`config.mk`:
```
export PLATFORM = asap7
export DESIGN_NAME = seg_score_decoder
export DESIGN_NICKNAME = d
export VERILOG_FILES = /design/src/rtl/seg_score_decoder.sv
export SDC_FILE = /design/constraint.sdc
export NUM_CORES = 1
export LEC_CHECK = 0
export BUFFER_PORTS_ARGS = -buffer_cell BUFx2_ASAP7_75t_R
export CORE_ASPECT_RATIO = 0.6
export CORE_MARGIN = 0.5
export CORE_UTILIZATION = 60
export CORNER = BC
export DETAILED_ROUTE_END_ITERATION = 16
export GPL_TIMING_DRIVEN = 0
export HOLD_SLACK_MARGIN = 15.0
export PLACE_DENSITY_LB_ADDON = 0.08
export SYNTH_ARGS = -nofsm -noshare
export SYNTH_HDL_FRONTEND = slang
export SYNTH_SLANG_ARGS = --single-unit
```
`constraint.sdc`:
```
# times in ps, capacitances in fF
create_clock -name clk -period 500 [get_ports clk]
set_clock_uncertainty 5 [all_clocks]
set_input_delay 0 -clock clk [delete_from_list [all_inputs] [get_ports clk]]
set_output_delay 0 -clock clk [all_outputs]
set_load 3 [all_outputs]
```
`src/rtl/seg_score_decoder.sv`:
```
// Seven-segment frame decoder: collects NUM_DIGITS segment patterns (MSD first),
// converts them to a binary score and holds it until the consumer takes it.
module seg_score_decoder #(
    parameter int NUM_DIGITS = 4
) (
    input  logic        clk,
    input  logic        rst_n,
    input  logic [6:0]  seg_in,
    input  logic        seg_valid,
    output logic        seg_ready,
    input  logic        frame_clr,
    output logic [13:0] score,
    output logic        score_err,
    output logic        score_valid,
    input  logic        score_ready
);

    localparam logic [0:0] ST_COLLECT = 1'b0;
    localparam logic [0:0] ST_HOLD    = 1'b1;

    localparam logic [2:0] LAST_IDX = 3'(NUM_DIGITS - 1);

    logic [0:0]  r_state;
    logic [13:0] r_acc;
    logic [2:0]  r_cnt;
    logic        r_err;

    logic [3:0]  w_digit;
    logic        w_invalid;
    logic [13:0] w_acc_next;
    logic        w_seg_xfer;
    logic        w_score_xfer;

    // NOTE: every signal driven here gets a default first so no latch is inferred.
    always_comb begin
        w_digit   = 4'd0;
        w_invalid = 1'b0;
        case (seg_in)
            7'h3F: w_digit = 4'd0;
            7'h06: w_digit = 4'd1;
            7'h5B: w_digit = 4'd2;
            7'h4F: w_digit = 4'd3;
            7'h66: w_digit = 4'd4;
            7'h6D: w_digit = 4'd5;
            7'h7D: w_digit = 4'd6;
            7'h07: w_digit = 4'd7;
            7'h7F: w_digit = 4'd8;
            7'h6F: w_digit = 4'd9;
            default: w_invalid = 1'b1;
        endcase
    end

    // The largest prior accumulator is 999, so acc*10 + 9 never exceeds 14 bits.
    assign w_acc_next   = (r_acc * 14'd10) + {10'd0, w_digit};
    assign w_seg_xfer   = seg_valid && (r_state == ST_COLLECT);
    assign w_score_xfer = score_ready && (r_state == ST_HOLD);

    // NOTE: sequential state uses non-blocking assignments so all registers update together.
    always_ff @(posedge clk or negedge rst_n) begin
        if (!rst_n) begin
            r_state <= ST_COLLECT;
            r_acc   <= 14'd0;
            r_cnt   <= 3'd0;
            r_err   <= 1'b0;
        end else if (frame_clr) begin
            r_state <= ST_COLLECT;
            r_acc   <= 14'd0;
            r_cnt   <= 3'd0;
            r_err   <= 1'b0;
        end else if (w_seg_xfer) begin
            r_acc <= w_acc_next;
            r_cnt <= r_cnt + 3'd1;
            r_err <= r_err | w_invalid;
            if (r_cnt == LAST_IDX) begin
                r_state <= ST_HOLD;
            end
        end else if (w_score_xfer) begin
            r_state <= ST_COLLECT;
            r_acc   <= 14'd0;
            r_cnt   <= 3'd0;
            r_err   <= 1'b0;
        end
    end

    // Handshake outputs come from registered state only.
    assign seg_ready   = (r_state == ST_COLLECT);
    assign score_valid = (r_state == ST_HOLD);
    assign score       = r_acc;
    assign score_err   = r_err;

endmodule

```
Yosys cells after proc, flatten, opt, wreduce, memory -nomap -nowiden. Index checks and enable logic that the tools add are counted.

Add/sub/neg operators: 2. $mul: 1. Divide/modulo/power cells: 0. $lt $le $gt $ge: 0. Eq/ne operators: 12. Shift operators: 0. Multiplexer cells: 14. Bitwise logic cells: 2. Reductions and logical operators: 5.

Operators with widths (count): $eq 7x7->1 const B (7); $mux 14 (3); $pmux 4 s9 (1); $add 14x4->14 (1); $eq 7x3->1 const B (2); $mul 14x3->13 const B (1); $reduce_or 10->1 (1); $mux 3 (3); $eq 7x6->1 const B (1); $mux 1 (7); $add 3x1->3 const B (1); $eq 3x2->1 const B (1); $ne 3x2->1 const B (1); $reduce_bool 3->1 (1); $logic_and 1x1->1 (2); $reduce_and 2->1 (1); $not 1->1 (1); $or 1x1->1 (1).

Flip-flop bits (word level): 19. Bits in latches: 0. RAM bits: 0. ROM bits: 0. Input bits: 12. Memories kept: 0.

Logic depth before layout (Yosys ltp). Gate-level depths: netlist of the first run.

Depth in word-level cells: 6. Depth in mapped cells: 15.

Least setup slack after synthesis of the first run. Ideal clock, no wire load.

Kind: register -> register. Start: register r_acc[1], in the netlist score[1]. End: register r_acc[13], in the netlist score[13]. Library setup time: 5.6 ps. Arrival time: 367.2 ps. Data required time: 489.4 ps. Path slack: 122.1 ps. Cell stages (with the launch flop): 16. Clock period less this slack: 377.9 ps. Path through: DFFASRHQNx1 > BUFx2 > XOR2x2 > AND2x2 > FAx1 > NOR2x1 > MAJx2 > AO221x1 > BUFx6f > AND2x2 > OR4x1 > XNOR2x1 > OR5x1 > OR3x1 > AND4x1 > OR3x2.

Longest elaborated chain between the ends: 4.

Ends and longest elaborated chain: start: declaration (line 24) `logic [13:0] r_acc;`; start signal: assignment (line 71) `r_acc <= w_acc_next;`; $mul 14x3->13 (line 54) `assign w_acc_next = (r_acc * 14'd10) + {10'd0, w_digit};`; $add 14x4->14 (line 54); $mux 14 (line 70) `end else if (w_seg_xfer) begin`; $mux 14 (line 65) `end else if (frame_clr) begin`.

Every way passes these cells. A chain may end at the register's enable or synchronous reset.

Final worst setup path of the first run.
Start: register r_acc[3], in the netlist score[3]. End: register r_acc[13], in the netlist score[13].

Same word-level chain as after synthesis.

==> metrics.md, run 1 <==
| Metric | Value |
|---|---|
| Number of cells on the worst reg-to-reg path | 15 |
| Num ports | 29 |
| Gr busiest metal | M2 |
| Result of the run | finished, final reports clean |
| Die X-Extent | 10.7 um |
| Drt pass-1 iters | 4 |
| Total clock sinks | 19 |
| Final layout net count | 358 |
| Final RePlAce weighted congestion | 0.517 |
| Highest attainable clock frequency | 2.50 GHz |
| Total number of vias | 2678 |
| Count of nets left with antenna violations after detail routing | 0 |
| Max Cap Viol | 0 |
| Most frequent standard cell in the layout excluding fill and tap cells | BUFx2_ASAP7_75t_R |
| Worst R2R Setup Slack | 99 ps |
| End of the critical path | score[13] |
| Clock Tree Buf Depth | 2 |
| Wire length of the first global-routing pass | 1140 um |
| M2 GRT Util | 34.4% |
| Area of the die | 72.8 um^2 |
| Core area | 54.5 um^2 |
| Number of warning messages in the yosys log | 1 |
| Yosys reg bits | 19 |
| Cells after synthesis | 271 |
| Final routed DRC violation total | 0 |
| Shortest clock period the worst path allows after layout | 401 ps |
| Unrepaired setup endpoints after global routing | no |
| Count of buffers inserted at the top-level ports | 27 |
| Power per cell area | 2670 nW/um^2 |
| Number of core rows | 21 |
| Share of cells above drive strength 1 | 45.6% |
| Worst-case headroom to the max-slew limit | 79.9% |
| Number of distinct library cell variants in the gate-level netlist after synthesis | 40 |
| Path category of the worst min-delay check | in -> reg |
| Final hold violation count | 0 |
| Worst skew pair latency | 34 ps |
| Asr flop ratio synth | 100% |
| Reg clk slew, reported paths | 25 ps |
| Non-filler instance count after layout | 386 |
| Count of routing violations after the opening detailed-route iteration | 81 |
| Residual overflow from global routing | 0 |
| Overall die height | 6.81 um |
| Detailed-route vias per instance | 6.94 |
| Element type at the critical path start | flip-flop |
| Setup Viol. Count Final | 0 |
| Clock buffers created by TritonCTS | 3 |
| Routed length per instance | 1.76 um |
| Endpoint type of the worst setup path | flip-flop |
| Total detailed-routing wirelength | 681 um |
| Vias in the first global route | 2424 |
| Tot GR Track Use | 12.5% |
| Data required time of the worst path | 527 ps |
| Worst IR drop on VDD | 1.62 mV |
| CTS H-Tree Depth | 1 |
| Signed area change from the synthesized netlist to the final layout | 18.3% |
| Average instance area after synthesis | 0.125 um^2 |
| Dpl cells | 358 |
| Top FF cell, synth | DFFASRHQNx1_ASAP7_75t_R |
| Worst Path Max Fanout | 10 |
| Clock tree from TritonCTS | done |
| Cell at the root of the clock tree | BUFx2_ASAP7_75t_R |
| GR M4 Demand/Resource | 3.22% |
| Ant. Diodes | 0 |
| Crit Reg-Reg Startpoint | score[3] |
| Leakage | 0.0263 uW |
| Post-synthesis sequential area ratio | 21.3% |
| M3 layer usage reported by global route | 21.7% |
| Mapped cell area | 33.8 um^2 |
| Slew @ Worst Pin | 64.2 ps |
| Most frequent cells in the layout | BUFx2_ASAP7_75t_R (64), INVx1_ASAP7_75t_R (31), NOR2x1_ASAP7_75t_R (21), XNOR2x2_ASAP7_75t_R (20) |
| Post-DP HPWL | 518 um |
| Pin count of the biggest net entering global routing | 20 |
| Setup Crit Path Kind | reg -> reg |
| Setup_tns | 0 ps |
| Portion of the clock cycle consumed by the worst path in the final layout | 80.1% |
| Effective utilization at floorplan | 62.0% |
| Crit. Startpoint | score[3] |
| Arrival time of data at the critical path endpoint | 427 ps |
| FF-to-FF End | score[13] |
| Final Slew Violations | 0 |
[routing by layer]
layer	wire [um]	share of wire [%]
M5	11	1.6
M6	0	0
M4	80	12
M2	294	43
M3	295	43
M7	0	0
[where the power goes]
part	internal, uW	switching (uW)	total (uW)
Clock	21.7	18.5	40.2
Combinational	14.3	16.2	30.5
Sequential	34.6	1.40	36.0
Total	70.5	36.1	107
[synthesized netlist by cell type (4+ instances only)]
| cell | instances | area [um^2] |
|---|---|---|
| AND2x2_ASAP7_75t_R | 18 | 1.57 |
| AND3x1_ASAP7_75t_R | 13 | 1.14 |
| AND4x1_ASAP7_75t_R | 7 | 0.714 |
| AND5x1_ASAP7_75t_R | 5 | 0.583 |
| AO21x1_ASAP7_75t_R | 10 | 0.875 |
| AO22x1_ASAP7_75t_R | 10 | 1.31 |
| BUFx2_ASAP7_75t_R | 10 | 0.729 |
| DFFASRHQNx1_ASAP7_75t_R | 19 | 7.20 |
| INVx1_ASAP7_75t_R | 31 | 1.36 |
| NAND2x1_ASAP7_75t_R | 7 | 0.612 |
| NOR2x1_ASAP7_75t_R | 21 | 1.84 |
| OA21x2_ASAP7_75t_R | 13 | 1.33 |
| OAI21x1_ASAP7_75t_R | 8 | 0.933 |
| OAI22x1_ASAP7_75t_R | 4 | 0.583 |
| OR2x2_ASAP7_75t_R | 6 | 0.525 |
| OR3x1_ASAP7_75t_R | 9 | 0.787 |
| OR4x1_ASAP7_75t_R | 6 | 0.612 |
| XNOR2x2_ASAP7_75t_R | 20 | 3.21 |
| XOR2x2_ASAP7_75t_R | 17 | 2.73 |
[sequential cells by signal, indices dropped and copies added, names as in the netlist]
signal	flops
r_cnt	3
score_valid	1
score_err	1
score	14
[stage by stage]
stage	power [uW]	hold slack, ps	cell area (um^2)	setup WS (ps)	utilization (%)
after floorplan	56.8	-21.9	34.6	122	-
after global placement	63.4	3.73	37.8	104	69.3
after detailed placement	63.6	3.87	37.8	104	69.3
after CTS	106	18.5	40.0	100	73.3
after global routing	110	18.6	40.0	90.0	73.3
final	107	19.3	40.0	99.5	73.3
[logic make-up (layout without fill, tap and decap cells)]
group	count (synthesis)	after routing	share of synthesized area, %
AND/OR/NAND/NOR	96	96	26.3
AO/OA/AOI/OAI	64	64	23.3
buffers and inverters	48	103	8.59
flip-flops	19	19	21.3
XOR/XNOR	39	39	18.6
other	1	19	0.129
adder cells (fa/ha/maj)	4	4	1.77
[area by class of cell]
class / instances / area, um^2
tap: 42 / 1.22
buffer: 16 / 1.49
inverter: 32 / 1.41
sequential: 19 / 7.20
timing repair buffer: 51 / 3.72
clock buffer: 4 / 0.452
tie: 19 / 0.831
fill: 319 / 14.5
multi-input combinational: 203 / 23.6
[worst min-delay path by stage]
stage / from / endpoint / slack, ps / cells past startpoint
final: seg_valid / score[13] / 19 / 5
after global routing: seg_valid / score[13] / 19 / 5
after CTS: seg_valid / score[13] / 18 / 5
after detailed placement: rst_n / score_valid / 4 / 1
after global placement: rst_n / score[4] / 4 / 1
after floorplan: rst_n / r_cnt[0] / -22 / 0
[repair_timing]
action / 4_1_cts / 5_1_grt
resized for setup: 0 / 0
setup buffers: 0 / 0
hold buffers: 24 / 0
endpoints found under the hold margin: 38 / 0
[critical path, stage by stage (launching register included)]
cell,delay (ps)
DFFASRHQNx1_ASAP7_75t_R,47
BUFx6f_ASAP7_75t_R,20
XOR2x2_ASAP7_75t_R,22
AND2x2_ASAP7_75t_R,17
FAx1_ASAP7_75t_R,33
NOR2x1_ASAP7_75t_R,15
MAJx2_ASAP7_75t_R,21
AO221x1_ASAP7_75t_R,22
BUFx6f_ASAP7_75t_R,17
OA21x2_ASAP7_75t_R,20
OR4x1_ASAP7_75t_R,28
XNOR2x1_ASAP7_75t_R,21
OR5x1_ASAP7_75t_R,39
OR3x1_ASAP7_75t_R,27
AND4x1_ASAP7_75t_R,14
OR3x2_ASAP7_75t_R,23
(Power assumes the default switching activity.)
==> inputs of run 2 (changes only) <==
- ABC_AREA: default -> 1
- clock period: 500 -> 390 ps (I/O delays scaled with it)
==> run 2 against run 1 <==
Net effect:
- final cell count up 2.1%
- die area down 1.8%
- sequential share of layout area increased by 0.41 points
- worst hold slack got worse by 2.5 ps
- combinational power grew 92%
- critical path depth is 4 lower
- clock power grew 31%
- sequential cell count did not move
- synthesized area down 2.0%
- global-route usage fell by 1.4 points
- design area is 2.2% lower
- setup slack better by 4.2 ps
==> metrics.md, run 2 <==
| Metric | Value |
|---|---|
| Largest stage delay, worst path | 61 ps (+14 ps) |
| Unrepaired setup endpoints after global routing | no |
| Wire length of the first global-routing pass | 982 um (-13%) |
| Arrival time of data at the critical path endpoint | 305 ps (-122 ps) |
| Setup Fix Bufs, Post-CTS | 0 (unchanged) |
| Count of buffers inserted at the top-level ports | 28 (+3.7%) |
| Worst skew pair latency | 36 ps (about the same) |
| Non-filler instance count after layout | 394 (+2.1%) |
| Most frequent standard cell in the layout excluding fill and tap cells | BUFx2_ASAP7_75t_R |
| Total number of vias | 2424 (-9.5%) |
| Clock Tree Buf Depth | 2 (unchanged) |
| Top FF cell, synth | DFFASRHQNx1_ASAP7_75t_R |
| Crit path top cell by count | NOR2x1_ASAP7_75t_R |
| Final hold violation count | 0 (unchanged) |
| Routed length per instance | 1.48 um (-16%) |
| Drt pass-1 iters | 4 (unchanged) |
| Ant. Diodes | 0 (unchanged) |
| Post-synthesis sequential area ratio | 21.8% (+0.43 points) |
| Xor/xnor share of the synthesized area | 15.7% (-2.9 points) |
| CTS H-Tree Depth | 1 (unchanged) |
| Part of the power in combinational logic | 35.0% (+6.4 points) |
| Residual overflow from global routing | 0 (unchanged) |
| Slew @ Worst Pin | 62.4 ps (-1.82 ps) |
| Largest cells by area after synthesis | DFFASRHQNx1_ASAP7_75t_R (22%), XOR2x2_ASAP7_75t_R (11%), NAND2x1_ASAP7_75t_R (11%) |
| Area of the multi-input gates | 22.2 um^2 (-6.0%) |
| Num ports | 29 (unchanged) |
| FF-to-FF End | score[9] |
| Total detailed-routing wirelength | 582 um (-15%) |
| Shortest clock period the worst path allows after layout | 286 ps (-114 ps) |
| Path category of the worst min-delay check | in -> reg |
| Average instance area after synthesis | 0.117 um^2 (-5.8%) |
| Number of distinct library cell variants in the gate-level netlist after synthesis | 32 (-20%) |
| Main combinational cell family by area after synthesis | simple AND/OR/NAND/NOR gates |
| Cells after synthesis | 282 (+4.1%) |
| Area share of the leading cell type in the synthesized netlist | 21.8% (+0.43 points) |
| Final Slew Violations | 0 (unchanged) |
| Setup Viol. Count Final | 0 (unchanged) |
| Clk pwr share | 31.3% (-6.3 points) |
| # resized after CTS | 0 (unchanged) |
| Core area | 53.9 um^2 (-1.1%) |
| Number of core rows | 21 (unchanged) |
| Share of synthesized cell area in and, or, nand and nor gates | 29.5% (+3.3 points) |
| Yosys reg bits | 19 (unchanged) |
| Clock tree from TritonCTS | done |
| Cell-internal power | 104 uW (+47%) |
| Count of routing violations after the opening detailed-route iteration | 13 (-84%) |
| Adder and majority gate portion of the synthesized area | 0.616% (-1.2 points) |
| Clock buffers created by TritonCTS | 3 (unchanged) |
| Seq pwr share | 33.8% (about the same) |
| Mapped cell area | 33.1 um^2 (-2.0%) |
| Dpl cells | 370 (+3.4%) |
| Area fraction in compound gates after synthesis | 21.2% (-2.1 points) |
| Power per cell area | 4300 nW/um^2 (+61%) |
| Element type at the critical path start | flip-flop |
| Worst IR drop on VDD | 2.90 mV (+79%) |
| Hold path endpoint | score[3] |
| Final routed DRC violation total | 0 (unchanged) |
| Number of warning messages in the yosys log | 1 (unchanged) |
| Count of nets left with antenna violations after detail routing | 0 (unchanged) |
| Most frequent cell after synthesis | INVx1_ASAP7_75t_R |
| Buffers & Inverters on Critical Path | 2 (unchanged) |
| Die X-Extent | 10.6 um (-0.91%) |
| Post-DP HPWL | 472 um (-8.9%) |
| Cell at the slowest stage of the critical path | DFFASRHQNx1_ASAP7_75t_R |
| Total clock sinks | 19 (unchanged) |
| Endpoint type of the worst setup path | flip-flop |
| Highest attainable clock frequency | 3.49 GHz (+40%) |
| Cell at the root of the clock tree | BUFx2_ASAP7_75t_R |
| Portion of the clock cycle consumed by the worst path in the final layout | 73.4% (-6.7 points) |
| Setup_tns | 0 ps (unchanged) |
| Top post-synthesis cells by count | INVx1_ASAP7_75t_R (51), NAND2x1_ASAP7_75t_R (40), NOR2x1_ASAP7_75t_R (32) |
| Net Sw Frac | 38.1% (+4.3 points) |
| Effective utilization at floorplan | 61.4% (-0.54 points) |
| Levels on crit path | 11 (-4) |
| Worst R2R Setup Slack | 104 ps (+4 ps) |
| Area of the die | 71.5 um^2 (-1.8%) |
| Asr flop ratio synth | 100% (unchanged) |
| Number of cells on the worst reg-to-reg path | 11 (-4) |
| Worst Path Max Fanout | 6 (-4) |
| Most frequent cells in the layout | BUFx2_ASAP7_75t_R (53), INVx1_ASAP7_75t_R (51), NAND2x1_ASAP7_75t_R (40), NOR2x1_ASAP7_75t_R (32), XOR2x2_ASAP7_75t_R (22) |
| Worst-case headroom to the max-slew limit | 80.5% (+0.57 points) |
| Final layout net count | 366 (+2.2%) |
| Chain of cells forming the critical path | NOR2x1, INVx1, NOR2x1, FAx1, NOR2x1, AOI21x1, XOR2x2, NOR3x2, INVx5, OA21x2, AO21x2 |
| Sequential Area | 7.20 um^2 (unchanged) |
| Hold-critical path depth | 6 (+1) |
| Signed area change from the synthesized netlist to the final layout | 18.0% |
| Leakage | 0.0239 uW (-9.1%) |
| Pin count of the biggest net entering global routing | 20 (unchanged) |
| Overall die height | 6.75 um (-0.85%) |
| Data required time of the worst path | 409 ps (-118 ps) |
| Max FFs per register | 14 (unchanged) |
| Vias in the first global route | 2218 (-8.5%) |
| Max Cap Viol | 0 (unchanged) |
| Number of filler instances in the final layout | 312 (-2.2%) |
| Hold path startpoint | frame_clr |
| Crit Reg-Reg Startpoint | score[0] |
| Tot GR Track Use | 11.0% (-1.4 points) |
| Final RePlAce weighted congestion | 0.581 (+12%) |
| Setup Crit Path Kind | reg -> reg |
| CP top delay family | simple AND/OR/NAND/NOR gates |
| Reg clk slew, reported paths | 28 ps (+2 ps) |
| Cell taking the most area after synthesis | DFFASRHQNx1_ASAP7_75t_R |
| Result of the run | finished, final reports clean |
| Switching power of the nets | 64.0 uW (+77%) |
| Share of cells above drive strength 1 | 33.5% (-12 points) |
| Detailed-route vias per instance | 6.15 (-11%) |
-- run 2: power by group through the flow --
| stage | Sequential, uW | Clock [uW] | Combinational, uW |
|---|---|---|---|
| final | 56.7 | 52.5 | 58.7 |
| after CTS | 56.5 | 52.1 | 57.9 |
| after detailed placement | 58.1 | 0 | 52.9 |
| after floorplan | 57.9 | 0 | 40.9 |
| after global placement | 58.0 | 0 | 52.5 |
| after global routing | 56.9 | 54.8 | 61.2 |
-- run 2: area by class of cell --
type,count,share of cell area [%]
buffer,8,2.46
tie,19,2.13
sequential,19,18.4
timing repair buffer,48,8.96
clock buffer,4,1.16
tap,42,3.13
inverter,58,6.87
multi-input combinational,196,56.9
-- run 2: worst max-delay path by stage --
stage | startpoint | to | slack [ps]
floorplan | score[0] | score[9] | 120
global placement | score[0] | score[9] | 107
detailed placement | score[0] | score[12] | 106
CTS | score[0] | score[12] | 101
global route | score[0] | score[12] | 92
finish | score[0] | score[9] | 104
-- run 2: worst reg2reg max path: stages, from the launching register on --
cell and delay (ps):
DFFASRHQNx1_ASAP7_75t_R 61, NOR2x1_ASAP7_75t_R 24, INVx1_ASAP7_75t_R 11, NOR2x1_ASAP7_75t_R 15, FAx1_ASAP7_75t_R 27, NOR2x1_ASAP7_75t_R 16
AOI21x1_ASAP7_75t_R 18, XOR2x2_ASAP7_75t_R 34, NOR3x2_ASAP7_75t_R 22, INVx5_ASAP7_75t_R 12, OA21x2_ASAP7_75t_R 18, AO21x2_ASAP7_75t_R 14
-- run 2: stage by stage --
stage,instance area [um^2],worst slack [ps],power (uW),hold slack (ps),util [%]
6_report,39.1,104,168,16.8,72.5
5_1_grt,39.1,91.8,173,17.4,72.5
4_1_cts,39.1,101,167,16.4,72.5
3_5_place_dp,37.2,106,111,3.85,69.0
3_3_place_gp,37.2,107,110,3.79,69.0
2_1_floorplan,33.9,120,98.7,-21.9,-
-- run 2: logic make-up after synthesis --
| group | after synthesis |
|---|---|
| xor gates and xnor gates | 32 |
| buffers and inverters | 66 |
| AOI/OAI and AO/OA | 61 |
| other | 1 |
| DFF | 19 |
| adders and majority gates | 1 |
| and+or+nand+nor | 102 |
-- run 2: what timing repair did --
action / in CTS / in global routing
hold buffers: 20 / 0
hold endpoints to repair: 31 / 0
endpoints found under the setup margin: 0 / 0
-- run 2: per-layer routing --
layer  GRT usage, %  wire [um]
M2             29.1        256
M3             20.7        261
M4             2.46         51
M5             1.54         12
M6                0          0
M7                0          0
==> inputs of run 3 (changes only) <==
- CORE_UTILIZATION: 60 -> 54
- clock period: 390 -> 240 ps (I/O delays scaled with it)
==> run 3 against run 2 <==
Net effect:
- the flow now finishes with violations (setup timing)
- non-clock buffer count increased by 13
- wire length increased by 0.69%
- clock-buffer cell count unchanged
- setup slack got worse by 130 ps
- fmax increased by 6.7%
- final cell count increased by 3.8%
- design area increased by 3.6%
- die area increased by 9.7%
- critical path type unchanged
==> metrics.md, run 3 (synthesized netlist as in run 2, its figures left out) <==
| Metric | Value |
|---|---|
| FF-to-FF End | score[9] |
| Reg clk slew, reported paths | 27 ps (about the same) |
| Worst Path Max Fanout | 7 (+1) |
| Clock buffers created by TritonCTS | 3 (unchanged) |
| Detailed-route vias per instance | 6.02 (-2.2%) |
| Max Cap Viol | 0 (unchanged) |
| Highest attainable clock frequency | 3.73 GHz (+6.7%) |
| Share of the core filled with cells in the final layout | 67.8% (-4.7 points) |
| Share of cells above drive strength 1 | 37.0% (+3.5 points) |
| Total non-filler cell area in the finished layout | 40.5 um^2 (+3.6%) |
| Violations in the final reports | setup timing |
| Worst IR drop on VDD | 5.21 mV (+80%) |
| CTS H-Tree Depth | 1 (unchanged) |
| Count of routing violations after the opening detailed-route iteration | 30 (+17) |
| M3 wire length | 246 um (-5.7%) |
| Cell at the root of the clock tree | BUFx2_ASAP7_75t_R |
| Hold-critical path depth | 6 (unchanged) |
| Most frequent standard cell in the layout excluding fill and tap cells | BUFx2_ASAP7_75t_R |
| Post-Route Hold Slack | 16.2 ps (-0.645 ps) |
| Final layout net count | 379 (+3.6%) |
| Element type at the critical path start | flip-flop |
| Pin count of the biggest net entering global routing | 20 (unchanged) |
| Max FFs per register | 14 (unchanged) |
| Worst R2R Setup Slack | -28 ps (-132 ps) |
| Routed length per instance | 1.43 um (-3.0%) |
| Number of cells on the worst reg-to-reg path | 10 (-1) |
| Most frequent cells in the layout | BUFx2_ASAP7_75t_R (53), INVx1_ASAP7_75t_R (49), NAND2x1_ASAP7_75t_R (40), NOR2x1_ASAP7_75t_R (30), XOR2x2_ASAP7_75t_R (22) |
| Area of the die | 78.5 um^2 (+9.7%) |
| Total number of vias | 2462 (+1.6%) |
| Final hold violation count | 0 (unchanged) |
| Arrival time of data at the critical path endpoint | 286 ps (-19 ps) |
| Count of buffers inserted at the top-level ports | 28 (unchanged) |
| Final Slew Violations | 0 (unchanged) |
| Result of the run | finished with violations |
| Power per cell area | 6740 nW/um^2 (+57%) |
| Total clock sinks | 19 (unchanged) |
| Count of nets left with antenna violations after detail routing | 0 (unchanged) |
| Worst path setup slack after routing | -28.3 ps (-132 ps) |
| Hold path endpoint | r_cnt[1] |
| Setup Crit Path Kind | reg -> reg |
| Minimum setup slack after placement | -42.8 ps (-149 ps) |
| Tot GR Track Use | 9.72% (-1.3 points) |
| Hold path startpoint | frame_clr |
| Slew @ Worst Pin | 63.9 ps (+1.46 ps) |
| Overall die height | 7.07 um (+4.6%) |
| Effective utilization at floorplan | 55.5% (-5.9 points) |
| Cell area after placement | 37.3 um^2 (+0.31%) |
| Setup Viol. Count Final | 6 (+6) |
| Endpoint type of the worst setup path | flip-flop |
| Number of core rows | 22 (+4.8%) |
| Drt pass-1 iters | 3 (-1) |
| Vias in the first global route | 2145 (-3.3%) |
| Ant. Diodes | 0 (unchanged) |
| Residual overflow from global routing | 0 (unchanged) |
| Clock Tree Buf Depth | 2 (unchanged) |
| Worst skew pair latency | 35 ps (about the same) |
| WL M2 | 266 um (+3.9%) |
| Data required time of the worst path | 258 ps (-151 ps) |
| Signed area change from the synthesized netlist to the final layout | 22.2% |
| Shortest clock period the worst path allows after layout | 268 ps (-18.0 ps) |
| Post-DP HPWL | 462 um (-2.1%) |
| Crit Reg-Reg Startpoint | score[2] |
| Final RePlAce weighted congestion | 0.543 (-6.6%) |
| Portion of the clock cycle consumed by the worst path in the final layout | 112% (+38 points) |
| Clock tree from TritonCTS | done |
| Wire length of the first global-routing pass | 967 um (-1.5%) |
| Num ports | 29 (unchanged) |
| Total detailed-routing wirelength | 586 um (+0.69%) |
| Final routed DRC violation total | 0 (unchanged) |
| DR WL M4 | 63 um (+24%) |
| Die X-Extent | 11.1 um (+4.9%) |
| Path category of the worst min-delay check | in -> reg |
| Leakage | 0.0258 uW (+8.2%) |
| Worst-case headroom to the max-slew limit | 80.0% (-0.46 points) |
| Core area | 59.7 um^2 (+11%) |
| Unrepaired setup endpoints after global routing | yes |
[run 3: cell count changes in the layout (fill, tap and decap cells not counted), moves of 2 or more]
cell | previous run | this run
BUFx3_ASAP7_75t_R | 0 | 13
INVx1_ASAP7_75t_R | 51 | 49
INVx2_ASAP7_75t_R | 6 | 8
NOR2x1_ASAP7_75t_R | 32 | 30
NOR2x2_ASAP7_75t_R | 3 | 5
[run 3: worst max path at each step]
stage,start,end,slack (ps),cells past startpoint
4_1_cts,score[3],score[9],-29,11
3_3_place_gp,score[0],score[12],-42,11
6_report,score[2],score[9],-28,10
5_1_grt,score[3],score[12],-35,11
2_1_floorplan,score[0],score[9],-26,11
3_5_place_dp,score[0],score[12],-43,11
[run 3: metal layers]
layer	share of wire (%)	global-route usage [%]	vias up
M2	45	27.8	1311
M1	-	-	1015
M4	11	2.57	16
M3	42	16.1	120
M6	0	0	0
M5	1.5	1.17	0
M7	0	0	-
[run 3: where the power goes]
part	switching [uW]	total, uW	internal, uW
Sequential	7.61	91.6	84.0
Clock	39.8	84.9	45.1
Combinational	55.3	96.3	41.0
[run 3: repair_timing]
action / 4_1_cts / 5_1_grt
pin swaps: 6 / 3
endpoints found under the setup margin: 7 / 7
hold endpoints to repair: 34 / 0
setup buffers: 10 / 3
gates cloned: 0 / 0
resized for setup: 3 / 1
hold buffers: 20 / 0
[run 3: through the flow]
step,cells,total power [uW],TNS (ps)
floorplan,300,160,-123
global placement,372,180,-236
detailed placement,372,180,-237
CTS,406,273,-142
global route,409,281,-178
finish,409,273,-136
[run 3: cell type report]
| type | instances | area, um^2 |
|---|---|---|
| multi-input cells | 196 | 22.4 |
| fillers | 354 | 19.2 |
| flip-flops and latches | 19 | 7.20 |
| repair buffers | 61 | 4.64 |
| inverters | 58 | 2.71 |
| well taps | 44 | 1.28 |
| plain buffers | 8 | 0.962 |
| tie cells | 19 | 0.831 |
| clock buffers | 4 | 0.452 |
[run 3: worst max-delay path, cell delays in order (launching register included)]
cell and delay, ps:
DFFASRHQNx1_ASAP7_75t_R 45, BUFx6f_ASAP7_75t_R 19, XOR2x2_ASAP7_75t_R 28, FAx1_ASAP7_75t_R 29, NOR2x1_ASAP7_75t_R 13, AOI21x1_ASAP7_75t_R 18
XOR2x2_ASAP7_75t_R 33, NOR3x2_ASAP7_75t_R 19, INVx5_ASAP7_75t_R 11, OA21x2_ASAP7_75t_R 17, AO21x2_ASAP7_75t_R 14
